Note: the PDK is modified. The flow below ran on ASAP7 with modified .lib files, in which the cells' delays, pin capacitances and power were randomly rescaled. The results are therefore not those of the original ASAP7. The other PDK files (.lef, .gds, wire RC) are unchanged.

File: src/rtl/reg_writeback_arbiter_if.sv
// -----------------------------------------------------------------------------
// reg_writeback_arbiter_if
//   Bundles the writeback arbiter's source, scoreboard and register-file signals.
//   The arbiter connects through the 'slave' modport. The surrounding pipeline
//   (or a testbench) connects through the 'master' modport.
//
//   Signals:
//     aluValid/aluReg/aluData   single-cycle ALU result         (master -> slave)
//     aluReady                  ALU result accepted this cycle  (slave -> master)
//     memValid/memReg/memData   long-latency return             (master -> slave)
//     memReady                  return FIFO can accept          (slave -> master)
//     claimValid/claimReg       long-latency op issued          (master -> slave)
//     busy[31:0]                pending-write scoreboard        (slave -> master)
//     regWen/writeReg/writeData registered write-port controls  (slave -> master)
//     fifoCount                 current return-FIFO occupancy   (slave -> master)
//     errUnclaimed              sticky: return to non-busy reg  (slave -> master)
// -----------------------------------------------------------------------------
interface reg_writeback_arbiter_if #(
    parameter int DEPTH = 4,
    parameter int CW    = $clog2(DEPTH + 1)
);
    logic          aluValid;
    logic [4:0]    aluReg;
    logic [31:0]   aluData;
    logic          aluReady;

    logic          memValid;
    logic [4:0]    memReg;
    logic [31:0]   memData;
    logic          memReady;

    logic          claimValid;
    logic [4:0]    claimReg;
    logic [31:0]   busy;

    logic          regWen;
    logic [4:0]    writeReg;
    logic [31:0]   writeData;
    logic [CW-1:0] fifoCount;
    logic          errUnclaimed;

    modport master (
        output aluValid, aluReg, aluData,
        output memValid, memReg, memData,
        output claimValid, claimReg,
        input  aluReady, memReady, busy,
        input  regWen, writeReg, writeData, fifoCount, errUnclaimed
    );

    modport slave (
        input  aluValid, aluReg, aluData,
        input  memValid, memReg, memData,
        input  claimValid, claimReg,
        output aluReady, memReady, busy,
        output regWen, writeReg, writeData, fifoCount, errUnclaimed
    );
endinterface

File: src/rtl/reg_writeback_arbiter.sv
// -----------------------------------------------------------------------------
// reg_writeback_arbiter
//   Single write-port producer for the 32x32 register file. It merges
//   single-cycle ALU results with variable-latency load/multiply returns. The
//   returns are buffered in a DEPTH-entry FIFO. The register file samples the
//   registered regWen/writeReg/writeData on the falling edge. A pending-write
//   scoreboard (busy) lets issue logic stall on registers with an outstanding
//   long-latency write.
//
//   Ports:
//     Clk  single clock, all state on posedge
//     Rst  asynchronous active-low reset
//     bus  reg_writeback_arbiter_if.slave (see interface file for signal list)
//
//   Priority: a full FIFO forces its head out, ahead of the ALU. Otherwise the
//   ALU wins. Otherwise a non-empty FIFO drains.
// -----------------------------------------------------------------------------
module reg_writeback_arbiter #(
    parameter int DEPTH = 4,
    parameter int CW    = $clog2(DEPTH + 1)
) (
    input  logic                     Clk,
    input  logic                     Rst,
    reg_writeback_arbiter_if.slave   bus
);
    localparam int AW = $clog2(DEPTH);

    // Return FIFO storage and control
    logic [4:0]    fifo_reg_q  [DEPTH];
    logic [31:0]   fifo_data_q [DEPTH];
    logic [AW-1:0] wr_ptr_q, wr_ptr_d;
    logic [AW-1:0] rd_ptr_q, rd_ptr_d;
    logic [CW-1:0] count_q, count_d;

    // Write-port and status registers
    logic          regwen_q, regwen_d;
    logic [4:0]    wreg_q,   wreg_d;
    logic [31:0]   wdata_q,  wdata_d;
    logic [31:0]   busy_q,   busy_d;
    logic          err_q,    err_d;

    logic          full, empty, push, pop, alu_win;
    logic [4:0]    head_reg;
    logic [31:0]   head_data;

    assign full      = (count_q == CW'(DEPTH));
    assign empty     = (count_q == '0);
    assign alu_win   = !full && bus.aluValid;
    assign pop       = full || (!bus.aluValid && !empty);
    assign push      = bus.memValid && !full;
    assign head_reg  = fifo_reg_q[rd_ptr_q];
    assign head_data = fifo_data_q[rd_ptr_q];

    always_comb begin
        // NOTE: every signal gets a default before any branch, so no path leaves one unassigned and no latch is inferred.
        wr_ptr_d = wr_ptr_q + AW'(push);
        rd_ptr_d = rd_ptr_q + AW'(pop);
        count_d  = count_q + CW'(push) - CW'(pop);
        regwen_d = 1'b0;
        wreg_d   = wreg_q;
        wdata_d  = wdata_q;
        busy_d   = busy_q;
        err_d    = err_q;

        if (alu_win) begin
            regwen_d = (bus.aluReg != 5'd0);
            wreg_d   = bus.aluReg;
            wdata_d  = bus.aluData;
        end else if (pop) begin
            regwen_d = (head_reg != 5'd0);
            wreg_d   = head_reg;
            wdata_d  = head_data;
            busy_d[head_reg] = 1'b0;
        end

        // Applied after the clear so a same-cycle set on the same register wins.
        if (bus.claimValid && bus.claimReg != 5'd0)
            busy_d[bus.claimReg] = 1'b1;
        busy_d[0] = 1'b0;

        // A claim arriving alongside its own return counts as a valid claim.
        if (push && bus.memReg != 5'd0 && !busy_q[bus.memReg] &&
            !(bus.claimValid && bus.claimReg == bus.memReg))
            err_d = 1'b1;
    end

    // NOTE: storage has no reset; count and pointers define which entries are valid, so stale contents are never read.
    always_ff @(posedge Clk) begin
        if (push) begin
            fifo_reg_q[wr_ptr_q]  <= bus.memReg;
            fifo_data_q[wr_ptr_q] <= bus.memData;
        end
    end

    // NOTE: non-blocking assignments make every register sample pre-edge values, independent of statement order.
    always_ff @(posedge Clk or negedge Rst) begin
        if (!Rst) begin
            wr_ptr_q <= '0;
            rd_ptr_q <= '0;
            count_q  <= '0;
            regwen_q <= 1'b0;
            wreg_q   <= '0;
            wdata_q  <= '0;
            busy_q   <= '0;
            err_q    <= 1'b0;
        end else begin
            wr_ptr_q <= wr_ptr_d;
            rd_ptr_q <= rd_ptr_d;
            count_q  <= count_d;
            regwen_q <= regwen_d;
            wreg_q   <= wreg_d;
            wdata_q  <= wdata_d;
            busy_q   <= busy_d;
            err_q    <= err_d;
        end
    end

    assign bus.aluReady     = !full;
    assign bus.memReady     = !full;
    assign bus.busy         = busy_q;
    assign bus.regWen       = regwen_q;
    assign bus.writeReg     = wreg_q;
    assign bus.writeData    = wdata_q;
    assign bus.fifoCount    = count_q;
    assign bus.errUnclaimed = err_q;

endmodule

File: src/flat_wrapper.sv
// flat-port wrapper written by rule: the top's interface ports become plain ports
module reg_writeback_arbiter_flat 
#(
    parameter int DEPTH = 4,
    parameter int CW    = $clog2(DEPTH + 1)
)
  (Clk, Rst, bus_aluValid, bus_aluReg, bus_aluData, bus_memValid, bus_memReg, bus_memData, bus_claimValid, bus_claimReg, bus_aluReady, bus_memReady, bus_busy, bus_regWen, bus_writeReg, bus_writeData, bus_fifoCount, bus_errUnclaimed);
  reg_writeback_arbiter_if #(.DEPTH(DEPTH), .CW(CW)) bus_i ();
  input  logic Clk;
  input  logic Rst;
  input wire logic [$bits(bus_i.aluValid)-1:0] bus_aluValid;
  input wire logic [$bits(bus_i.aluReg)-1:0] bus_aluReg;
  input wire logic [$bits(bus_i.aluData)-1:0] bus_aluData;
  input wire logic [$bits(bus_i.memValid)-1:0] bus_memValid;
  input wire logic [$bits(bus_i.memReg)-1:0] bus_memReg;
  input wire logic [$bits(bus_i.memData)-1:0] bus_memData;
  input wire logic [$bits(bus_i.claimValid)-1:0] bus_claimValid;
  input wire logic [$bits(bus_i.claimReg)-1:0] bus_claimReg;
  output wire logic [$bits(bus_i.aluReady)-1:0] bus_aluReady;
  output wire logic [$bits(bus_i.memReady)-1:0] bus_memReady;
  output wire logic [$bits(bus_i.busy)-1:0] bus_busy;
  output wire logic [$bits(bus_i.regWen)-1:0] bus_regWen;
  output wire logic [$bits(bus_i.writeReg)-1:0] bus_writeReg;
  output wire logic [$bits(bus_i.writeData)-1:0] bus_writeData;
  output wire logic [$bits(bus_i.fifoCount)-1:0] bus_fifoCount;
  output wire logic [$bits(bus_i.errUnclaimed)-1:0] bus_errUnclaimed;
  assign bus_i.aluValid = bus_aluValid;
  assign bus_i.aluReg = bus_aluReg;
  assign bus_i.aluData = bus_aluData;
  assign bus_i.memValid = bus_memValid;
  assign bus_i.memReg = bus_memReg;
  assign bus_i.memData = bus_memData;
  assign bus_i.claimValid = bus_claimValid;
  assign bus_i.claimReg = bus_claimReg;
  assign bus_aluReady = bus_i.aluReady;
  assign bus_memReady = bus_i.memReady;
  assign bus_busy = bus_i.busy;
  assign bus_regWen = bus_i.regWen;
  assign bus_writeReg = bus_i.writeReg;
  assign bus_writeData = bus_i.writeData;
  assign bus_fifoCount = bus_i.fifoCount;
  assign bus_errUnclaimed = bus_i.errUnclaimed;
  reg_writeback_arbiter #(.DEPTH(DEPTH), .CW(CW)) u_core (.Clk(Clk), .Rst(Rst), .bus(bus_i));
endmodule
File: config.mk
export PLATFORM = asap7
export DESIGN_NAME = reg_writeback_arbiter_flat
export DESIGN_NICKNAME = d
export VERILOG_FILES = /design/src/rtl/reg_writeback_arbiter_if.sv /design/src/rtl/reg_writeback_arbiter.sv /design/src/flat_wrapper.sv
export SDC_FILE = /design/constraint.sdc
export NUM_CORES = 1
export LEC_CHECK = 0
export BUFFER_PORTS_ARGS = -buffer_cell BUFx3_ASAP7_75t_R
export CORE_MARGIN = 1.2
export CORE_UTILIZATION = 45
export CORNER = WC
export CTS_CLUSTER_DIAMETER = 30
export DETAILED_ROUTE_END_ITERATION = 12
export GPL_TIMING_DRIVEN = 0
export MAX_ROUTING_LAYER = M5
export PLACE_DENSITY = 0.65
export SLEW_MARGIN = 20
export SYNTH_ARGS = -nofsm -noshare
export SYNTH_HDL_FRONTEND = slang
export SYNTH_SLANG_ARGS = --single-unit
export WC_NLDM_LIB_FILES = /design/modified/asap7sc7p5t_AO_RVT_SS_nldm_211120.lib /design/modified/asap7sc7p5t_INVBUF_RVT_SS_nldm_220122.lib /design/modified/asap7sc7p5t_OA_RVT_SS_nldm_211120.lib /design/modified/asap7sc7p5t_SIMPLE_RVT_SS_nldm_211120.lib /design/modified/asap7sc7p5t_SEQ_RVT_SS_nldm_220123.lib
File: constraint.sdc
# times in ps, capacitances in fF
create_clock -name Clk -period 1210 [get_ports Clk]
set_input_delay 181.5 -clock Clk [delete_from_list [all_inputs] [get_ports Clk]]
set_output_delay 181.5 -clock Clk [all_outputs]
set_load 2 [all_outputs]
File: asap7_excerpts/config.mk
# From asap7/config.mk (excerpt)
# The design's config.mk overrides what is set with ?=.
export DONT_USE_CELLS          = *x1p*_ASAP7* *xp*_ASAP7*
export DONT_USE_CELLS          += SDF* ICG*
export IO_PLACER_H             ?= M4
export IO_PLACER_V             ?= M5
export PLACE_DENSITY ?= 0.60
export MIN_ROUTING_LAYER       ?= M2
export MIN_CLK_ROUTING_LAYER   ?= M4
export MAX_ROUTING_LAYER       ?= M7
File: asap7_excerpts/tech.lef
# From asap7/lef/asap7_tech_1x_201209.lef (excerpt)
LAYER M1
  TYPE ROUTING ;
  DIRECTION VERTICAL ;
  PITCH 0.036 ;
  WIDTH 0.018 ;
END M1
LAYER M2
  TYPE ROUTING ;
  DIRECTION HORIZONTAL ;
  WIDTH 0.018 ;
  PITCH 0.045 0.036 ;
END M2
LAYER M3
  TYPE ROUTING ;
  DIRECTION VERTICAL ;
  PITCH 0.036 ;
  WIDTH 0.018 ;
END M3
LAYER M4
  TYPE ROUTING ;
  DIRECTION HORIZONTAL ;
  PITCH 0.048 ;
  WIDTH 0.024 ;
END M4
LAYER M5
  TYPE ROUTING ;
  DIRECTION VERTICAL ;
  PITCH 0.048 ;
  WIDTH 0.024 ;
END M5
LAYER M6
  TYPE ROUTING ;
  DIRECTION HORIZONTAL ;
  PITCH 0.064 ;
  WIDTH 0.032 ;
END M6
LAYER M7
  TYPE ROUTING ;
  DIRECTION VERTICAL ;
  PITCH 0.064 ;
  WIDTH 0.032 ;
  TYPE ROUTING ;
  DIRECTION VERTICAL ;
END M7
# From asap7/lef/asap7sc7p5t_28_R_1x_220121a.lef (excerpt)
SITE asap7sc7p5t
  CLASS CORE ;
  SIZE 0.054 BY 0.270 ;
END asap7sc7p5t
File: asap7_excerpts/setRC.tcl
# From asap7/setRC.tcl (excerpt)
# kohm/um and fF/um, for estimates until the routed wires are extracted.
set_layer_rc -layer M2 -resistance 4.62311E-02 -capacitance 1.84542E-01
set_layer_rc -layer M3 -resistance 3.63251E-02 -capacitance 1.53955E-01
set_layer_rc -layer M4 -resistance 2.03083E-02 -capacitance 1.89434E-01
set_layer_rc -layer M5 -resistance 1.93005E-02 -capacitance 1.71593E-01
set_layer_rc -layer M6 -resistance 1.18619E-02 -capacitance 1.76146E-01
set_layer_rc -layer M7 -resistance 1.25311E-02 -capacitance 1.47030E-01
set_wire_rc -signal -resistance 3.23151E-02 -capacitance 1.73323E-01
set_wire_rc -clock -resistance 5.13971E-02 -capacitance 1.44549E-01
File: asap7_excerpts/modified/cells.lib
/* Modified .lib (not the original ASAP7 values) */
/* Excerpt of the modified library that the flow read. It holds, for a selection of cell families,
   the type with the most total area after synthesis of the first run. Some cells of the worst setup
   path after layout of the first run are included. Delay tables are given for some arcs of that
   path, cut to the rows and columns near its slews and loads. The other tables are samples, cut to
   their first index points. All files have the units and conditions of the first. Other cells,
   attributes and tables are omitted. */
/* /design/modified/asap7sc7p5t_AO_RVT_SS_nldm_211120.lib (modified) */
library (asap7sc7p5t_AO_RVT_SS_nldm_211120) {
  delay_model : table_lookup;
  capacitive_load_unit (1,ff);
  leakage_power_unit : "1pW";
  time_unit : "1ps";
  voltage_unit : "1V";
  nom_voltage : 0.63;
  lu_table_template (delay_template_7x7_x1) {
    variable_1 : input_net_transition;
    variable_2 : total_output_net_capacitance;
  }
  power_lut_template (power_template_7x7_x1) {
    variable_1 : input_transition_time;
    variable_2 : total_output_net_capacitance;
  }
  cell (AO21x1_ASAP7_75t_R) {
    area : 0.08748;
    leakage_power () {
      value : 2887.98;
    }
    pin (Y) {
      direction : output;
      function : "(A1 * A2) + (B)";
      timing () {
        related_pin : "A1";
        timing_sense : positive_unate;
        timing_type : combinational;
        cell_rise (delay_template_7x7_x1) {
          index_1 ("5, 10, 20");
          index_2 ("0.72, 1.44");
          values ( \
            "26.9834, 32.7253", \
            "28.3643, 34.1096", \
            "31.035, 36.7428" \
          );
        }
      }
      internal_power () {
        related_pin : "B";
        when : "(!A1 * !A2)";
        rise_power (power_template_7x7_x1) {
          index_1 ("5, 10");
          index_2 ("0.72, 1.44");
          values ( \
            "0.109815, 0.113417", \
            "0.106634, 0.110376" \
          );
        }
      }
    }
    pin (A1) {
      direction : input;
      capacitance : 0.370444;
      rise_capacitance : 0.370444;
      fall_capacitance : 0.365083;
    }
    pin (A2) {
      direction : input;
      capacitance : 0.380341;
      rise_capacitance : 0.38017;
      fall_capacitance : 0.380341;
    }
    pin (B) {
      direction : input;
      capacitance : 0.380982;
      rise_capacitance : 0.378246;
      fall_capacitance : 0.380982;
    }
  }
}
/* /design/modified/asap7sc7p5t_INVBUF_RVT_SS_nldm_220122.lib (modified) */
library (asap7sc7p5t_INVBUF_RVT_SS_nldm_211120) {
  lu_table_template (delay_template_7x7_x1) {
    variable_1 : input_net_transition;
    variable_2 : total_output_net_capacitance;
  }
  power_lut_template (power_template_7x7_x1) {
    variable_1 : input_transition_time;
    variable_2 : total_output_net_capacitance;
  }
  cell (BUFx2_ASAP7_75t_R) {
    area : 0.0729;
    leakage_power () {
      value : 2564.82;
    }
    pin (Y) {
      direction : output;
      function : "A";
      timing () {
        related_pin : "A";
        timing_sense : positive_unate;
        timing_type : combinational;
        cell_rise (delay_template_7x7_x1) {
          index_1 ("40, 80, 160");
          index_2 ("1.44, 2.88");
          values ( \
            "42.5743, 48.7152", \
            "54.3965, 60.7103", \
            "70.6797, 77.3799" \
          );
        }
      }
      internal_power () {
        related_pin : "A";
        rise_power (power_template_7x7_x1) {
          index_1 ("5, 10");
          index_2 ("1.44, 2.88, 5.76");
          values ( \
            "0.22731, 0.237664, 0.245766", \
            "0.224168, 0.234175, 0.242363" \
          );
        }
      }
    }
    pin (A) {
      direction : input;
      capacitance : 0.35455;
      rise_capacitance : 0.35455;
      fall_capacitance : 0.354463;
    }
  }
  cell (BUFx3_ASAP7_75t_R) {
    area : 0.08748;
    pin (Y) {
      direction : output;
      function : "A";
      timing () {
        related_pin : "A";
        timing_sense : positive_unate;
        timing_type : combinational;
        cell_rise (delay_template_7x7_x1) {
          index_1 ("10, 20, 40");
          index_2 ("1.44, 2.88, 5.76");
          values ( \
            "27.1264, 31.4867, 39.2634", \
            "31.486, 35.8174, 43.5834", \
            "39.2644, 43.6457, 51.3767" \
          );
        }
      }
    }
    pin (A) {
      direction : input;
      capacitance : 0.411395;
      rise_capacitance : 0.411359;
      fall_capacitance : 0.411395;
    }
  }
  cell (BUFx6f_ASAP7_75t_R) {
    area : 0.1458;
    pin (Y) {
      direction : output;
      function : "A";
      timing () {
        related_pin : "A";
        timing_sense : positive_unate;
        timing_type : combinational;
        cell_fall (delay_template_7x7_x1) {
          index_1 ("40, 80");
          index_2 ("2.88, 5.76");
          values ( \
            "41.399, 45.3516", \
            "53.152, 57.4018" \
          );
        }
      }
    }
    pin (A) {
      direction : input;
      capacitance : 0.783468;
      rise_capacitance : 0.783468;
      fall_capacitance : 0.782614;
    }
  }
  cell (INVx1_ASAP7_75t_R) {
    area : 0.04374;
    leakage_power () {
      value : 827.375;
    }
    pin (Y) {
      direction : output;
      function : "!A";
      timing () {
        related_pin : "A";
        timing_sense : negative_unate;
        timing_type : combinational;
        cell_rise (delay_template_7x7_x1) {
          index_1 ("5, 10");
          index_2 ("0.72, 1.44");
          values ( \
            "10.6316, 15.6469", \
            "12.5249, 17.5749" \
          );
        }
      }
    }
    pin (A) {
      direction : input;
      capacitance : 0.422499;
      rise_capacitance : 0.422499;
      fall_capacitance : 0.422022;
    }
  }
}
/* /design/modified/asap7sc7p5t_OA_RVT_SS_nldm_211120.lib (modified) */
library (asap7sc7p5t_OA_RVT_SS_nldm_211120) {
  lu_table_template (delay_template_7x7_x1) {
    variable_1 : input_net_transition;
    variable_2 : total_output_net_capacitance;
  }
  cell (OA211x2_ASAP7_75t_R) {
    area : 0.11664;
    leakage_power () {
      value : 2693.66;
    }
    pin (Y) {
      direction : output;
      function : "(A1 * B * C) + (A2 * B * C)";
      timing () {
        related_pin : "A1";
        timing_sense : positive_unate;
        timing_type : combinational;
        cell_rise (delay_template_7x7_x1) {
          index_1 ("5, 10");
          index_2 ("1.44, 2.88");
          values ( \
            "38.5906, 45.2456", \
            "40.0058, 46.6445" \
          );
        }
      }
    }
    pin (A1) {
      direction : input;
      capacitance : 0.303187;
      rise_capacitance : 0.301536;
      fall_capacitance : 0.303187;
    }
    pin (A2) {
      direction : input;
      capacitance : 0.32254;
      rise_capacitance : 0.32254;
      fall_capacitance : 0.322239;
    }
    pin (B) {
      direction : input;
      capacitance : 0.244511;
      rise_capacitance : 0.244511;
      fall_capacitance : 0.241156;
    }
    pin (C) {
      direction : input;
      capacitance : 0.251355;
      rise_capacitance : 0.251355;
      fall_capacitance : 0.24674;
    }
  }
}
/* /design/modified/asap7sc7p5t_SIMPLE_RVT_SS_nldm_211120.lib (modified) */
library (asap7sc7p5t_SIMPLE_RVT_SS_nldm_211120) {
  lu_table_template (delay_template_7x7_x1) {
    variable_1 : input_net_transition;
    variable_2 : total_output_net_capacitance;
  }
  cell (AND2x2_ASAP7_75t_R) {
    area : 0.08748;
    leakage_power () {
      value : 2032.61;
    }
    pin (Y) {
      direction : output;
      function : "(A * B)";
    }
    pin (A) {
      direction : input;
      capacitance : 0.353522;
      rise_capacitance : 0.353522;
      fall_capacitance : 0.345352;
    }
    pin (B) {
      direction : input;
      capacitance : 0.387407;
      rise_capacitance : 0.387012;
      fall_capacitance : 0.387407;
    }
  }
  cell (AND2x4_ASAP7_75t_R) {
    area : 0.1458;
    pin (Y) {
      direction : output;
      function : "(A * B)";
      timing () {
        related_pin : "A";
        timing_sense : positive_unate;
        timing_type : combinational;
        cell_fall (delay_template_7x7_x1) {
          index_1 ("10, 20, 40");
          index_2 ("2.88, 5.76");
          values ( \
            "32.6881, 37.7373", \
            "36.5218, 41.5585", \
            "44.4593, 49.4526" \
          );
        }
      }
    }
    pin (A) {
      direction : input;
      capacitance : 0.752722;
      rise_capacitance : 0.752722;
      fall_capacitance : 0.73728;
    }
    pin (B) {
      direction : input;
      capacitance : 0.72275;
      rise_capacitance : 0.722324;
      fall_capacitance : 0.72275;
    }
  }
  cell (NAND2x1_ASAP7_75t_R) {
    area : 0.08748;
    leakage_power () {
      value : 1091.29;
    }
    pin (Y) {
      direction : output;
      function : "(!A) + (!B)";
    }
    pin (A) {
      direction : input;
      capacitance : 0.721421;
      rise_capacitance : 0.721421;
      fall_capacitance : 0.696088;
    }
    pin (B) {
      direction : input;
      capacitance : 0.721066;
      rise_capacitance : 0.720995;
      fall_capacitance : 0.721066;
    }
  }
  cell (NAND2x2_ASAP7_75t_R) {
    area : 0.1458;
    pin (Y) {
      direction : output;
      function : "(!A) + (!B)";
      timing () {
        related_pin : "B";
        timing_sense : negative_unate;
        timing_type : combinational;
        cell_rise (delay_template_7x7_x1) {
          index_1 ("10, 20, 40");
          index_2 ("2.88, 5.76");
          values ( \
            "21.6823, 32.2803", \
            "25.4205, 36.2681", \
            "33.4226, 44.6178" \
          );
        }
      }
    }
    pin (A) {
      direction : input;
      capacitance : 1.39715;
      rise_capacitance : 1.39715;
      fall_capacitance : 1.34966;
    }
    pin (B) {
      direction : input;
      capacitance : 1.49054;
      rise_capacitance : 1.49054;
      fall_capacitance : 1.48874;
    }
  }
  cell (NOR2x1_ASAP7_75t_R) {
    area : 0.08748;
    leakage_power () {
      value : 1934.12;
    }
    pin (Y) {
      direction : output;
      function : "(!A * !B)";
      timing () {
        related_pin : "A";
        timing_sense : negative_unate;
        timing_type : combinational;
        cell_rise (delay_template_7x7_x1) {
          index_1 ("5, 10");
          index_2 ("0.72, 1.44, 2.88");
          values ( \
            "17.7098, 23.6154, 35.2977", \
            "19.7825, 25.732, 37.4623" \
          );
        }
      }
    }
    pin (A) {
      direction : input;
      capacitance : 0.817978;
      rise_capacitance : 0.79439;
      fall_capacitance : 0.817978;
    }
    pin (B) {
      direction : input;
      capacitance : 0.831419;
      rise_capacitance : 0.831419;
      fall_capacitance : 0.82992;
    }
  }
  cell (OR3x1_ASAP7_75t_R) {
    area : 0.08748;
    leakage_power () {
      value : 1021.48;
    }
    pin (Y) {
      direction : output;
      function : "(A) + (B) + (C)";
      timing () {
        related_pin : "A";
        timing_sense : positive_unate;
        timing_type : combinational;
        cell_rise (delay_template_7x7_x1) {
          index_1 ("5, 10, 20");
          index_2 ("0.72, 1.44, 2.88");
          values ( \
            "21.7534, 27.2643, 37.8244", \
            "23.7255, 29.2635, 39.8733", \
            "27.6583, 33.167, 43.6562" \
          );
        }
      }
    }
    pin (A) {
      direction : input;
      capacitance : 0.373442;
      rise_capacitance : 0.373442;
      fall_capacitance : 0.372939;
    }
    pin (B) {
      direction : input;
      capacitance : 0.347414;
      rise_capacitance : 0.34293;
      fall_capacitance : 0.347414;
    }
    pin (C) {
      direction : input;
      capacitance : 0.347768;
      rise_capacitance : 0.341693;
      fall_capacitance : 0.347768;
    }
  }
  cell (TIEHIx1_ASAP7_75t_R) {
    area : 0.04374;
    leakage_power () {
      value : 1.71535;
    }
    pin (H) {
      direction : output;
      function : "1";
    }
  }
  cell (XNOR2x2_ASAP7_75t_R) {
    area : 0.16038;
    leakage_power () {
      value : 5018.34;
    }
    pin (Y) {
      direction : output;
      function : "(A * B) + (!A * !B)";
      timing () {
        related_pin : "A";
        timing_sense : positive_unate;
        timing_type : combinational;
        when : "B";
        cell_rise (delay_template_7x7_x1) {
          index_1 ("5, 10, 20");
          index_2 ("1.44, 2.88");
          values ( \
            "54.1395, 64.131", \
            "56.3863, 66.3813", \
            "60.8147, 70.7913" \
          );
        }
      }
    }
    pin (A) {
      direction : input;
      capacitance : 0.911213;
      rise_capacitance : 0.910391;
      fall_capacitance : 0.911213;
    }
    pin (B) {
      direction : input;
      capacitance : 0.867379;
      rise_capacitance : 0.867379;
      fall_capacitance : 0.781384;
    }
  }
}
/* /design/modified/asap7sc7p5t_SEQ_RVT_SS_nldm_220123.lib (modified) */
library (asap7sc7p5t_SEQ_RVT_SS_nldm_220123) {
  lu_table_template (delay_template_7x7) {
    variable_1 : input_net_transition;
    variable_2 : total_output_net_capacitance;
  }
  power_lut_template (passive_power_template_7x1) {
    variable_1 : input_transition_time;
  }
  cell (DFFASRHQNx1_ASAP7_75t_R) {
    area : 0.37908;
    pin (QN) {
      direction : output;
      function : "IQN";
      timing () {
        related_pin : "CLK";
        timing_sense : non_unate;
        timing_type : rising_edge;
        cell_fall (delay_template_7x7) {
          index_1 ("20, 40, 80");
          index_2 ("0.72, 1.44");
          values ( \
            "145.136, 160.938", \
            "156.805, 172.606", \
            "175.422, 191.284" \
          );
        }
      }
    }
    pin (CLK) {
      direction : input;
      capacitance : 0.360205;
      rise_capacitance : 0.360205;
      fall_capacitance : 0.359719;
    }
    pin (D) {
      direction : input;
      capacitance : 0.438083;
      rise_capacitance : 0.438083;
      fall_capacitance : 0.433005;
    }
    pin (RESETN) {
      direction : input;
      capacitance : 0.584341;
      rise_capacitance : 0.584341;
      fall_capacitance : 0.581885;
    }
    pin (SETN) {
      direction : input;
      capacitance : 0.85192;
      rise_capacitance : 0.85192;
      fall_capacitance : 0.851497;
    }
    ff (IQN,IQNN) {
      clear : "!SETN";
      clocked_on : "CLK";
      next_state : "!D";
      preset : "!RESETN";
    }
  }
  cell (DFFHQNx1_ASAP7_75t_R) {
    area : 0.2916;
    leakage_power () {
      value : 3053.79;
    }
    pin (QN) {
      direction : output;
      function : "IQN";
    }
    pin (CLK) {
      direction : input;
      capacitance : 0.37071;
      rise_capacitance : 0.370651;
      fall_capacitance : 0.37071;
      internal_power () {
        when : "(!D * !QN)";
        fall_power (passive_power_template_7x1) {
          index_1 ("5, 10");
          values ( \
            "0.7627, 0.759146" \
          );
        }
      }
    }
    pin (D) {
      direction : input;
      capacitance : 0.435523;
      rise_capacitance : 0.435523;
      fall_capacitance : 0.430485;
    }
    ff (IQN,IQNN) {
      clocked_on : "CLK";
      next_state : "!D";
    }
  }
}
(results with the modified .lib)
# Word level (Yosys, flattened, before mapping)
# Memories as Yosys holds them, arrays and structs flattened.
# Index checks and enable logic that the tools add are counted.
# totals
ramBits	148
memories	2
wordCells	63
in_bits	84
register_bits	77
output_inout_bits	76
# op_classes
order_cmp	5
reduce_logical	22
mux	17
n_eq_ne	2
n_bitwise	3
addsub	4
# mem_list
name	depth	width	rd	rd_clocked_by_memory_dff	write_ports	line_no	rtl
u_core.fifo_data_q	4	32	1	0	1	reg_writeback_arbiter.sv:30	logic [31:0] fifo_data_q [DEPTH];
u_core.fifo_reg_q	4	5	1	0	1	reg_writeback_arbiter.sv:29	logic [4:0] fifo_reg_q [DEPTH];
# ops
operator	count
$mux 32	5
$and 32x32->32	1
$not 32->32	1
$or 32x32->32	1
$reduce_bool 5->1	4
$lt 5x6->1 const B	3
$demux 1 s5	2
$ge 5x1->1 const B	2
$logic_and 1x1->1	10
$mux 5	2
$mux 1	7
$bmux 1 s5	1
$eq 5x5->1	1
$logic_not 1->1	5
$add 2x1->2	2
$add 3x1->3	1
$eq 3x3->1 const B	1
$logic_not 3->1	1
$sub 3x1->3	1
$reduce_bool 2->1	1
$logic_or 1x1->1	1

# Depth between registers and ports, before layout
# Gate-level depths: netlist of the first run.
# An unclocked memory read counts as a cell.
# logic_depth
ltp_word	11
depth_mapped	11
mapped_depth_nobuf	6

# Least setup slack after synthesis of the first run
# No wires, ideal clock.
# synth_path
path_kind	in2reg
start	input port bus_claimReg[1]
end	register u_core.err_q, in the netlist u_core.bus.errUnclaimed
setup_ps	58.8
setup_slack_ps	621.9
t_required_ps	1151.2
path_stages	7
t_arrival_ps	529.4
path_buffers	1
path_cell_list	BUFx3 XNOR2x2 AND4x1 OA211x2 OR4x1 AOI211x1 AO211x2
# synth_via
elab_chain_len	4
# synth_lines
item	line_no	rtl
from (decl)	flat_wrapper.sv:18	input wire logic [$bits(bus_i.claimReg)-1:0] bus_claimReg;
$eq 5x5->1	reg_writeback_arbiter.sv:83	!(bus.claimValid && bus.claimReg == bus.memReg))
$logic_and 1x1->1	reg_writeback_arbiter.sv:83	
$logic_not 1->1	reg_writeback_arbiter.sv:83	
$logic_and 1x1->1	reg_writeback_arbiter.sv:82	if (push && bus.memReg != 5'd0 && !busy_q[bus.memReg] &&
to (signal assigned)	reg_writeback_arbiter.sv:114	err_q <= err_d;
to (decl)	reg_writeback_arbiter.sv:40	logic err_q, err_d;
# Every way passes these cells.
# A chain may end at the register's enable or synchronous reset.

# Final worst setup path of the first run
# layout_path
start	register u_core.count_q[1], in the netlist u_core.bus.fifoCount[1]
end	output port bus_memReady
# layout_via
elab_chain_len	2
# layout_lines
item	line_no	rtl
from (decl)	reg_writeback_arbiter.sv:33	logic [CW-1:0] count_q, count_d;
from (signal assigned)	reg_writeback_arbiter.sv:109	count_q <= count_d;
$eq 3x3->1	reg_writeback_arbiter.sv:46	assign full = (count_q == CW'(DEPTH));
$logic_not 1->1	reg_writeback_arbiter.sv:119	assign bus.memReady = !full;
to (decl)	flat_wrapper.sv:20	output wire logic [$bits(bus_i.memReady)-1:0] bus_memReady;
# Every way passes these cells.

# Cells and area after synthesis of the first run, for the excerpt's cell types
# synth_cell_usage
cell_type	count	total_area_um2
DFFHQNx1	148	43.157
DFFASRHQNx1	77	29.189
AO21x1	224	19.596
BUFx2	189	13.778
OA211x2	110	12.830
NOR2x1	121	10.585
NAND2x1	89	7.786
INVx1	159	6.955
BUFx3	76	6.648
AND2x2	57	4.986
OR3x1	52	4.549
BUFx6f	15	2.187
XNOR2x2	7	1.123
AND2x4	1	0.146
NAND2x2	1	0.146
TIEHIx1	1	0.044
other types (27)	105	12.393
total	1432	176.097

# Slew, load and delay along the final worst setup path of the first run
# Extracted parasitics: loads include the wires, and delays are computed at the effective capacitance, not at the whole load.
# layout_launch
path_kind	reg2out
launch_clk_at_ps	151.7
# layout_path_arcs
cell_type	pins	edge_in_out	wire_delay_in_ps	input_transition_ps	fanout	load_fF	arc_delay_ps
DFFASRHQNx1	CLK->QN	rise->fall	0.0	21.5	1	1.04	152.9
BUFx6f	A->Y	fall->fall	0.1	65.5	9	4.76	51.4
AND2x4	A->Y	fall->fall	0.4	20.6	4	2.92	36.8
NAND2x2	B->Y	fall->rise	0.2	18.4	7	3.80	28.0
BUFx2	A->Y	rise->rise	0.6	50.7	1	0.45	41.5
BUFx3	A->Y	rise->rise	0.0	13.1	1	2.19	30.7
# layout_path_end
t_arrival_ps	494.6
t_required_ps	1028.5
setup_slack_ps	533.9

(results with the modified .lib)
==> results of run 1 <==
per-layer routing:
| layer | part of all wire, % | up-vias | routed length, um | GRT usage, % |
|---|---|---|---|---|
| M7 | 0 | - | 0 | - |
| M5 | 3.5 | 0 | 145 | 2.52 |
| M6 | 0 | 0 | 0 | - |
| M1 | - | 4952 | - | - |
| M4 | 8.4 | 128 | 346 | 2.56 |
| M2 | 42 | 6879 | 1720 | 24.8 |
| M3 | 46 | 661 | 1910 | 19.7 |
cell type report:
| class | instances | area, um^2 |
|---|---|---|
| Fill cell | 2119 | 177 |
| Sequential cell | 225 | 72.3 |
| Multi-Input combinational cell | 753 | 72.1 |
| Buffer | 289 | 24.4 |
| Timing Repair Buffer | 156 | 14.1 |
| Clock buffer | 53 | 7.98 |
| Inverter | 163 | 7.19 |
| Tap cell | 144 | 4.20 |
| Tie cell | 78 | 3.41 |
| Clock inverter | 9 | 0.452 |
registers in the layout (all words and copies together), names as in the netlist:
| signal | cells |
|---|---|
| u_core.rd_ptr_q | 2 |
| u_core.bus.regWen | 1 |
| u_core.fifo_reg_q | 20 |
| u_core.bus.errUnclaimed | 1 |
| u_core.bus.writeReg | 5 |
| u_core.bus.writeData | 32 |
| u_core.bus.fifoCount | 3 |
| u_core.bus.busy | 31 |
| u_core.fifo_data_q | 128 |
| u_core.wr_ptr_q | 2 |
cells by family (layout without fill, tap and decap cells):
group	count (synthesis)	count (layout)
other cells	2	78
compound gates	391	391
flops	225	225
buf+inv	452	670
simple gates	354	354
xor+xnor	8	8
where the power goes:
group          internal (uW)  switching (uW)  leakage [uW]
Combinational            519             215          2.02
Sequential               553            42.6         0.622
Clock                    162            55.2         0.204
cells in the final DEF (no fill, tap or decap), types with 2 or more instances in the layout:
cell and count:
AND4x1 6, AND3x1 12, AO222x2 4, OR4x1 5, INVx2 4, BUFx3 228
AO21x1 224, AND2x2 57, OA21x2 17, BUFx4 13, AOI21x1 5, BUFx16f 3
BUFx4f 2, DFFHQNx1 148, XNOR2x2 7, INVx1 166, BUFx6f 15, OR3x1 52
OR2x2 6, BUFx8 34, OA211x2 110, DFFASRHQNx1 77, AO32x1 5, BUFx12f 4
NOR2x1 121, INVx3 2, TIEHIx1 77, OAI21x1 15, AO22x1 4, OAI22x1 2
BUFx5 4, BUFx2 194, NAND2x1 89
worst max path at each step:
stage | start | endpoint | slack, ps | depth (start not counted)
final | u_core.bus.fifoCount[1] | bus_memReady | 534 | 5
after detailed placement | u_core.rd_ptr_q[0] | u_core.bus.busy[20] | 540 | 8
after global placement | u_core.rd_ptr_q[0] | u_core.bus.busy[16] | 540 | 8
after CTS | u_core.bus.fifoCount[1] | bus_memReady | 523 | 5
after global routing | u_core.bus.fifoCount[1] | bus_memReady | 501 | 5
after floorplan | bus_claimReg[1] | u_core.bus.errUnclaimed | 622 | 7
stage by stage:
step	area, um^2	std cells
finish	206	1870
global route	206	1870
global placement	197	1805
floorplan	179	1508
detailed placement	198	1807
CTS	206	1870
critical path: cells and delay by family, from the launching register on:
family / cells / cell delay [ps]
buf+inv: 3 / 124
flops: 1 / 153
simple gates: 2 / 65
repair_timing:
| action | 4_1_cts | 5_1_grt |
|---|---|---|
| resized for setup | 0 | 0 |
| endpoints found under the setup margin | 0 | 0 |
| hold buffers | 1 | 0 |
| endpoints found under the hold margin | 9 | 0 |
| setup buffers | 0 | 0 |
==> summary by stage, run 1 <==
Synth
The post-synthesis xor/xnor area fraction is 0.729%. Summed over its instances, the top area cell type makes up 24.5% of the synthesized netlist area. The combinational family with the most area after synthesis is compound AO/OA/AOI/OAI gates. For this run, the number of Yosys warnings is 1. Sorting the synthesized cells by how often they occur yields 224 x AO21x1, 189 x BUFx2, 159 x INVx1. The cell type contributing the most total cell area after synthesis is DFFHQNx1. The cell with the most instances after synthesis is AO21x1. Yosys attributes the largest share of cell area to DFFHQNx1 25%, DFFASRHQNx1 17%, AO21x1 11%, BUFx2 7.8%, OA211x2 7.3%. Counting every instance in the synthesized netlist gives 1,432. The post-synthesis share of cell area spent on and, or, nand and nor gates is 17.9%. Counting flops with an async set or reset pin after synthesis yields a share of 34.2%. After synthesis, flip-flops and latches occupy 41.1% of the total area. The share of the synthesized area in compound gates (AO/OA/AOI/OAI) is 22.4%.

The most used flip-flop cell after synthesis is DFFHQNx1. The synthesized area per cell is 0.123 um^2. The number of register bits inferred by synthesis is 225. The synthesized area is 176 um^2. The count of distinct cell types in the synthesized netlist is 43. After Yosys synthesis, full adders, half adders and majority gates account for 0% of the synthesized area.

Die
The floorplan has 72 rows. The width of the die is 22.2 um. The vertical extent of the die is 22.2 um. The I/O pin count is 160.

After floorplanning, the core was sized to cover 383 um^2. The initial cell density of the core is 46.0%. The die covers 492 um^2.

Detailed routing
After detailed routing, the total wire length is 4.12 mm. The count of routing violations after the opening detailed-route iteration is 348. The post-detailed-route via-to-cell ratio is 6.75. The per-cell routed wire length is 2.20 um. In the routed design, unresolved DRC markers number 0.

The routed via count is 12,600. The count of antenna-violating nets left after detailed routing is 0. The detailed-router iteration count before antenna repair is 4.

Worst setup path
The largest single stage delay on the critical path is 153 ps. The kind of critical path is register to output pin. At the worst endpoint, the arrival time is 495 ps.

The startpoint of the most critical register-to-register path is u_core.rd_ptr_q[0]. The number of cells on the worst reg-to-reg path is 8. The worst setup path is launched from a register. The critical-path maximum fanout is 9.

STA classifies the critical path endpoint as an output pin. The setup check on the worst reg-to-reg path leaves a slack of 535 ps. The end of the worst register-to-register path is u_core.bus.busy[20]. The critical path goes through BUFx6f, AND2x4, NAND2x2, BUFx2, BUFx3. At the worst endpoint, the required time is 1029 ps. For this design, the slowest cell found on the critical path is DFFASRHQNx1.

Timing
The sum of negative setup slack is 0 ps. The worst-case headroom to the max-slew limit is 43.1%. The transition at the pin with the smallest max-transition slack is 182 ps. The final-report hold violation count is 0. The number of setup violations in the final report is 0.

The part of the cycle the worst path needs is 55.9%. The minimum period implied by the final worst setup slack is 676 ps. Setup repair after global routing left no endpoint under its margin.

The post-layout worst setup margin is 534 ps. Hold is met by 31.7 ps. Static timing analysis puts the maximum clock frequency at 1480 MHz. The number of max-slew violations in the final report was 0.

The worst-case clock skew is 9.27 ps.

Worst hold path
The worst hold path class is input port to async pin.

Layout
The final cell utilization of the core is 53.8%. The post-layout net count is 1,786. Relative to the synthesized area, the layout overhead comes to 17.1%.

0 antenna diodes ended up in the layout. The fraction of layout instances using a drive strength above 1 is 41.3%.

Clock network
After clock tree synthesis, the clock-pin slew on the worst setup and hold paths is 22 ps. The longest clock path from root to sink contains 3 buffers. TritonCTS built the clock tree. Clock tree synthesis inserted a total of 36 buffers. The cell at the root of the clock tree is BUFx4. The clock drives 225 sinks. The H-tree was split into 2 levels. The clock latency reported for the late side of the worst-skew pair is 154 ps.

Pwr
After layout, the design draws a total of 1550 uW. The maximum vdd drop is 0.00196 V. Power spread over the standard cell area amounts to 7510 nW/um^2.

The static leakage power is 2.85 uW.

Outcome
The run finished with clean final reports.

Global routing
The first global-routing pass estimated 6.27 mm of wire. The global-route usage over all layers is 13.2%. The number of global-route vias before repair is 11,500. The overall overflow remaining after global route is 0. The largest net degree at the start of global routing is 36.

Run
Across the run, the number of max-cap violations was 0.

Placement
The HPWL after detailed placement is 2.98 mm. The worst-case setup slack after placement is 540 ps. The global placer's final weighted congestion is 0.612. The number of port buffers is 153.
Power figures use the tool's default switching activity.
==> run 2: changes to the inputs <==
--- a/config.mk
+++ b/config.mk
@@ -5,6 +5,7 @@
 export SDC_FILE = /design/constraint.sdc
 export NUM_CORES = 1
 export LEC_CHECK = 0
+export ABC_AREA = 1
 export BUFFER_PORTS_ARGS = -buffer_cell BUFx3_ASAP7_75t_R
 export CORE_MARGIN = 1.2
 export CORE_UTILIZATION = 45
@@ -13,7 +14,7 @@
 export DETAILED_ROUTE_END_ITERATION = 12
 export GPL_TIMING_DRIVEN = 0
 export MAX_ROUTING_LAYER = M5
-export PLACE_DENSITY = 0.65
+export PLACE_DENSITY = 0.67
 export SLEW_MARGIN = 20
 export SYNTH_ARGS = -nofsm -noshare
 export SYNTH_HDL_FRONTEND = slang
==> constraint.sdc (replaced) <==
# times in ps, capacitances in fF
create_clock -name Clk -period 565 [get_ports Clk]
set_input_delay 84.75 -clock Clk [delete_from_list [all_inputs] [get_ports Clk]]
set_output_delay 84.75 -clock Clk [all_outputs]
set_load 2 [all_outputs]
(results with the modified .lib)
==> run 2 against run 1 <==
  * The flow now finishes with violations (setup timing)
  * First-iteration DRC count shrank 43%
  * Non-clock buffer count up 70
  * Synthesized cell count rose by 0.14%
  * Via count up 7.4%
  * Largest cell class is now multi-input combinational cells
==> summary by stage, run 2 <==
Outcome
The run finished, with violations left. The checks that failed: setup timing.

Run
Across the run, the number of max-cap violations was 0.

Worst setup path
Counting cells, the worst reg-to-reg path comes to 10. The startpoint of the most critical register-to-register path is u_core.bus.fifoCount[0]. STA classifies the critical path endpoint as a register. STA classifies the critical path startpoint as a register.

The end of the worst register-to-register path is u_core.fifo_reg_q[2][2]. For the worst setup path, the data arrival time is 693 ps. The required time at the worst-slack endpoint is 685 ps.

The worst register-to-register path has a setup slack of -9 ps. Along the worst path, the maximum fanout reaches 7. The kind of critical path is register to register.

Layout
The fraction of layout instances using a drive strength above 1 is 41.7%. Leaving out fill and tap cells, the most frequent cells in the layout are 232 x BUFx2, 217 x BUFx3, 215 x AO21x1. The register with the most flip-flops in the layout has 128 of them.

At the end of the flow, the number of nets in the layout was 1,909. The multi-input combinational cells in the finished layout cover a total of 80.1 um^2. The area growth from synthesis to layout is 27.9%.

The library cell used most frequently in the layout, excluding fill and tap cells, is BUFx2. Measured on the finished design, the core utilization comes to 58.8%. The register with the highest flop count is u_core.fifo_data_q. After filler insertion, the fill cell instance count of the layout stands at 2,089. The sequential standard cell area is 72.3 um^2. The final antenna diode count is 0. The number of non-filler instances in the completed layout is 1,996.

Placement
The congestion estimate from routability-driven global placement came to 0.616. Detailed placement finished with a half-perimeter wire length of 3.00 mm. The number of port buffers is 153.

OpenSTA, run right after detailed placement, puts the worst setup slack at -76.6 ps. In this run, placement finished with an instance count of 1,809.

Synth
The fraction of synthesis flops using an asynchronous set or reset pin is 34.2%. The cell with the most instances after synthesis is AO21x1. The area share of the leading cell type in the synthesized netlist is 24.4%. The commonest cells after synthesis are 215 x AO21x1, 184 x NAND2x1, 174 x INVx1. Sequential cells were found to cover 41.0% of the synthesized design area. In this run the cell area of the synthesized design comes to 177 um^2. Summed over all instances, the cell type with the most area after synthesis is DFFHQNx1. The synthesized netlist cell count is 1,434. The number of register bits inferred by synthesis is 225.

Sorting the synthesized cells by area gives the leading types as DFFHQNx1 24%, DFFASRHQNx1 17%, AO21x1 11%, NAND2x1 9.1%, OA21x2 6.5%. A synthesized cell averages 0.123 um^2. For this run, the number of Yosys warnings is 1. The dominant synthesized flop cell is DFFHQNx1. The count of distinct cell types in the synthesized netlist is 31.

Die
The floorplan step set the die height to 22.2 um. The die outline area is 493 um^2. For this configuration, the core starts out at a cell density of 46.0%.

The standard-cell row count is 72. For this design the top-level I/O count stands at 160. The area of the core region is 384 um^2.

The width of the die is 22.2 um.

Timing
The worst-case headroom to the max-slew limit is 47.2%. The final-report hold violation count is 0. The sum of negative setup slack is -113 ps. The number of max-slew violations in the final report is 0. The worst path uses 102% of the clock period. Setup repair after global routing could not meet its margin everywhere. Static timing analysis puts the maximum clock frequency at 1740 MHz. The transition at the pin with the smallest max-transition slack is 169 ps.

The number of setup violations in the final report is 26. The minimum period implied by the final worst setup slack is 574 ps. Across all setup checks in the final design, the least slack found is -8.63 ps. Across the routed clock network, the largest skew measured is 8.62 ps.

Clock network
The tree is rooted in a BUFx4. The TritonCTS clock tree is built. The clock buffer count from CTS is 37. The clock latency reported for the late side of the worst-skew pair is 152 ps. The post-CTS clock slew at the launch and capture registers of the worst setup and hold paths is 22 ps. CTS saw 225 sinks. The H-tree was split into 2 levels. No sink is reached through more buffers than the 3 on the longest clock path.

Pwr
Power spread over the standard cell area amounts to 14,700 nW/um^2. For this design the static power due to leakage is 3.25 uW. The maximum vdd drop is 0.00438 V.

Detailed routing
The sum of routed wire length over all layers is 4.47 mm. Summed over all nets, wire length on M3 after detailed routing comes to 2.12 mm. The count of antenna-violating nets left after detailed routing is 0.

The routed via count is 13,600. Dividing the detail-routed wire length by the instance count gives 2.24 um. In the routed design, unresolved DRC markers number 0.

After detailed routing, the wire length on M2 is 1.81 mm. The count of routing violations after the opening detailed-route iteration is 197. The routed design uses 403 um of M4 wire.

The first detailed-routing pass ran for 4 iterations. After detailed routing, the number of vias per cell comes to 6.79.

Worst hold path
The hold-critical path depth is 5. The startpoint identified for the worst hold timing path is bus_aluData[21]. The path with the worst hold slack has its endpoint at u_core.bus.writeData[21]. In this run the worst hold path is classified as input port to register.

Global routing
The overall overflow remaining after global route is 0. The first global-routing pass estimated 6.63 mm of wire. The number of global-route vias before repair is 12,500. The global-route usage over all layers is 13.7%. Entering global routing, the biggest net connects 29 pins.
-- run 2: cell count changes after synthesis, sizes merged, moves of 45 or more --
cell	before	now
AND2	58	7
NOR2	122	25
OAI21	15	60
BUF	289	241
OA211	110	0
NAND2	90	186
AOI21	5	51
OA21	17	113
-- run 2: how the worst max path moves through the flow --
stage | from | endpoint | slack (ps) | depth (start not counted)
global route | u_core.bus.fifoCount[0] | bus_memReady | -27 | 6
CTS | u_core.bus.fifoCount[0] | bus_memReady | -7 | 6
global placement | u_core.rd_ptr_q[0] | u_core.bus.busy[9] | -73 | 8
detailed placement | u_core.bus.fifoCount[0] | u_core.bus.busy[19] | -77 | 7
floorplan | u_core.bus.fifoCount[0] | u_core.fifo_reg_q[0][3] | 4 | 9
finish | u_core.bus.fifoCount[0] | u_core.fifo_reg_q[2][2] | -9 | 10
-- run 2: timing repair --
item | 4_1_cts | 5_1_grt
hold buffers | 88 | 50
hold endpoints to repair | 234 | 71
endpoints found under the setup margin | 207 | 199
gates cloned | 2 | 13
setup buffers | 17 | 16
pin swaps | 12 | 42
resized for setup | 38 | 132
-- run 2: final cells by class --
| type | count | area share, % |
|---|---|---|
| repair buffers | 339 | 14.1 |
| plain buffers | 176 | 7.45 |
| well taps | 144 | 1.86 |
| clock buffers | 64 | 3.99 |
| tie cells | 78 | 1.51 |
| flip-flops and latches | 225 | 32.0 |
| multi-input cells | 790 | 35.5 |
| clock inverters | 2 | 0.0710 |
| inverters | 178 | 3.54 |
-- run 2: power breakdown --
group          total, uW  internal, uW  switching, uW
clock                501           381            120
sequential          1240          1160           79.0
combinational       1580          1030            547
total               3330          2580            747
-- run 2: cells by family (layout without fill, tap and decap cells) --
kind of cell	count (synthesis)	after routing	share of synthesized area, %
simple gates	302	304	15.1
compound gates	480	480	27.9
xor+xnor	6	6	0.545
flops	225	225	41.0
other cells	2	78	0.0495
buf+inv	419	759	15.4
-- run 2: critical path: stages, from the launching register on --
cell	delay, ps
DFFASRHQNx1	150
BUFx6f	48
NAND2x2	23
INVx2	19
AO21x2	57
OR3x1	66
BUFx6f	51
BUFx12f	42
NAND2x1	17
OA21x2	36
BUFx3	27
-- run 2: metrics by stage --
stage	hold WS, ps	area (um^2)	power, uW
CTS	0.491	218	3270
detailed placement	78.5	198	2690
global placement	115	198	2680
floorplan	37.0	180	2400
global route	0.170	226	3420
finish	9.60	226	3330
-- run 2: per-layer routing --
layer  vias to the layer above  track usage, %  part of all wire (%)
M6                           0               -                     0
M7                           -               -                     0
M3                         701            20.6                    48
M1                        5218               -                     -
M2                        7510            25.6                    40
M5                           0            2.33                   2.9
M4                         122            3.12                   9.0
==> run 3: changes to the inputs <==
--- a/config.mk
+++ b/config.mk
@@ -12,7 +12,7 @@
 export CORNER = WC
 export CTS_CLUSTER_DIAMETER = 30
 export DETAILED_ROUTE_END_ITERATION = 12
-export GPL_TIMING_DRIVEN = 0
+export GPL_TIMING_DRIVEN = 1
 export MAX_ROUTING_LAYER = M5
 export PLACE_DENSITY = 0.67
 export SLEW_MARGIN = 20
(results with the modified .lib)
==> run 3 against run 2 <==
  * Count of clock-buffer cells in the layout down 4
  * Sequential share of layout area up 2.2 points
  * Clock power down 5.8%
  * Maximum frequency about the same
  * Utilization down 3.8 points
  * Design area down 6.5%
  * Worst setup slack better by 0.56 ps
  * The run still ends with setup timing unresolved
  * Die area unchanged
  * Worst hold slack better by 1.0 ps
  * First-iteration DRC count up 6.6%
  * Via count down 6.1%
==> summary by stage, run 3 (synthesized netlist as in run 2, its figures left out) <==
Global routing
The first-pass GRT wire length is 6.05 mm. Global routing used 12.4% of the available tracks across all layers. The number of global-route vias before repair is 11,800. Entering global routing, the biggest net connects 52 pins. The overall overflow remaining after global route is 0.

Worst setup path
In this design, the largest share of critical-path delay is due to flip-flops. STA classifies the critical path endpoint as a register. The startpoint type of the worst setup path is a register. For this design, the slowest cell found on the critical path is DFFASRHQNx1. The required time at the worst-slack endpoint is 685 ps. The critical path contains buffers and inverters numbering 3 combined.

Walking the worst path, the cells encountered are NAND2x2, BUFx6f, INVx3, AO21x2, OR3x1, BUFx10, NAND2x1, OA21x2. The kind of critical path is register to register. At the worst endpoint, the arrival time is 694 ps.

On the worst path, the slowest cell contributes a delay of 180 ps. Of all nets on the critical path, the largest fanout is 30.

Die
The area of the core region is 384 um^2. The vertical extent of the die is 22.2 um. Row generation in the floorplan step produced 72 rows. The initial cell density of the core is 46.0%.

The I/O pin count is 160. The width of the die is 22.2 um. The die outline area is 493 um^2.

Detailed routing
The wire length on M3 is 1.88 mm. The count of antenna-violating nets left after detailed routing is 0. The post-detailed-route via-to-cell ratio is 6.76. In this run, the number of DRC markers left after iteration 0 of detailed routing was 210. The routed layout has 12,700 vias. The detailed-router iteration count before antenna repair is 3. After detailed routing, the wire length on M2 is 1.60 mm. In the routed design, unresolved DRC markers number 0.

The detailed-routed wire length on M4 is 345 um. Summed over all layers, the routed wires come to 3.95 mm. After detailed routing, the average wire length per cell comes to 2.09 um.

Timing
For this run, the top clock speed supported by timing is 1740 MHz. The final-report hold violation count is 0. The number of max-slew violations in the final report is 0. Between clock sinks in the finished design, the worst skew comes to 11.2 ps. Setup violations remaining at the end of the flow were counted as 40. The worst path in the final design needs a cycle of 573 ps, including I/O delays and setup. The worst pin sits at a relative slew slack of 24.2%. After routing, the total negative slack on setup checks comes to -142 ps. At the pin with the least slew margin, the transition time is 243 ps. The post-layout worst setup margin is -8.07 ps. On the final layout, the worst hold slack is 10.6 ps. Setup repair after global routing could not meet its margin everywhere. The final critical path takes up 101% of the cycle.

Clock network
The number of sinks driven by the clock tree is 225. The H-tree generated during clock tree synthesis spans 2 levels. The maximum buffer depth of the clock tree is 3. TritonCTS built the clock tree. The clock latency reported for the late side of the worst-skew pair is 153 ps. The clock buffer count from CTS is 37. Clock-pin slew was measured on the worst setup and hold paths at 23 ps. The tree is rooted in a BUFx4.

Worst hold path
In this run the worst hold path is classified as input port to register.

Placement
The global placer's final weighted congestion is 0.593. The number of port buffers is 158. The HPWL after detailed placement is 2.51 mm.

Layout
The area occupied by multi-input gates is 77.3 um^2. Leaving out fill and tap cells, the most frequent cells in the layout are 215 x AO21x1, 199 x BUFx2, 182 x NAND2x1. The total of fill cells in the finished design is 1,969. The fraction of layout instances using a drive strength above 1 is 35.3%. The sequential standard cell area is 72.3 um^2. Relative to the synthesized area, the layout overhead comes to 19.5%.

Measured on the finished design, the core utilization comes to 54.9%. Leaving out fill and tap cells, the most frequent cell in the layout is AO21x1. The number of flip-flops under the largest register name is 128. The final antenna diode count is 0.

The post-layout net count is 1,797. The register with the highest flop count is u_core.fifo_data_q.

Pwr
Net switching is 22.7% of the power. The clock network power share is 15.8%. Summed over all cells, the static leakage comes to 2.88 uW. Power comes to 2980 uW. The share of total power dissipated in combinational logic is 42.6%. The net load switching power is 676 uW. The share of total power in sequential cells is 41.5%. Cell internal power was estimated by the tool at 2300 uW. Power spread over the standard cell area amounts to 14,100 nW/um^2. The maximum vdd drop is 0.00362 V.

Outcome
The final reports fail on setup timing. The flow ran to the end, but the final reports show violations.

Run
The tool flagged a number of max-cap violations equal to 0.
## run 3: changes by cell type in the layout (fill, tap and decap cells not counted), sizes merged
cell	previous run	this run
BUF	579	464
INV	180	185
NAND2	187	186
NOR2	26	25
## run 3: stage by stage
stage	setup slack, ps	area (um^2)	std cells
2_1_floorplan	4.29	180	1510
3_3_place_gp	2.89	185	1616
3_5_place_dp	-6.79	185	1616
4_1_cts	0.609	205	1828
5_1_grt	-26.9	211	1884
6_report	-8.07	211	1884
## run 3: worst min-delay path, cell delays in order
cell and delay, ps:
BUFx2 21, BUFx3 44, OR3x1 39, NAND2x1 14
## run 3: final timing paths
path | start | to | slack (ps) | cells after the start
min | bus_claimReg[1] | u_core.bus.busy[8] | 11 | 4
max | u_core.bus.fifoCount[1] | u_core.fifo_data_q[0][29] | -8 | 8
min in group asynchronous | Rst | u_core.bus.busy[21] | 28 | 5
min reg2reg | u_core.bus.errUnclaimed | u_core.bus.errUnclaimed | 123 | 1
max in group asynchronous | Rst | u_core.bus.writeData[30] | 461 | 5
max reg2reg | u_core.bus.fifoCount[1] | u_core.fifo_data_q[0][29] | -8 | 8
## run 3: repair_timing
| item | 4_1_cts | 5_1_grt |
|---|---|---|
| endpoints found under the hold margin | 263 | 51 |
| endpoints found under the setup margin | 10 | 195 |
| setup buffers | 3 | 5 |
| pin swaps | 2 | 24 |
| gates cloned | 1 | 3 |
| hold buffers | 142 | 48 |
## run 3: layer usage
metal	track usage [%]	part of all wire (%)
M2	22.6	41
M3	19.0	48
M4	2.63	8.7
M5	2.13	3.0
M6	-	0
M7	-	0
## run 3: power groups by stage
stage          combinational, uW  clock [uW]  sequential (uW)
2_1_floorplan               1150           0             1250
3_3_place_gp                1190           0             1260
3_5_place_dp                1200           0             1260
4_1_cts                     1240         477             1240
5_1_grt                     1330         493             1250
6_report                    1270         472             1240
## run 3: area by class of cell
| type | instances | area share, % |
|---|---|---|
| timing repair inverter | 1 | 0.0414 |
| tap | 144 | 1.99 |
| clock buffer | 60 | 3.94 |
| multi-input combinational | 788 | 36.6 |
| inverter | 178 | 3.82 |
| tie | 78 | 1.62 |
| timing repair buffer | 404 | 17.5 |
| clock inverter | 6 | 0.193 |
| sequential | 225 | 34.3 |
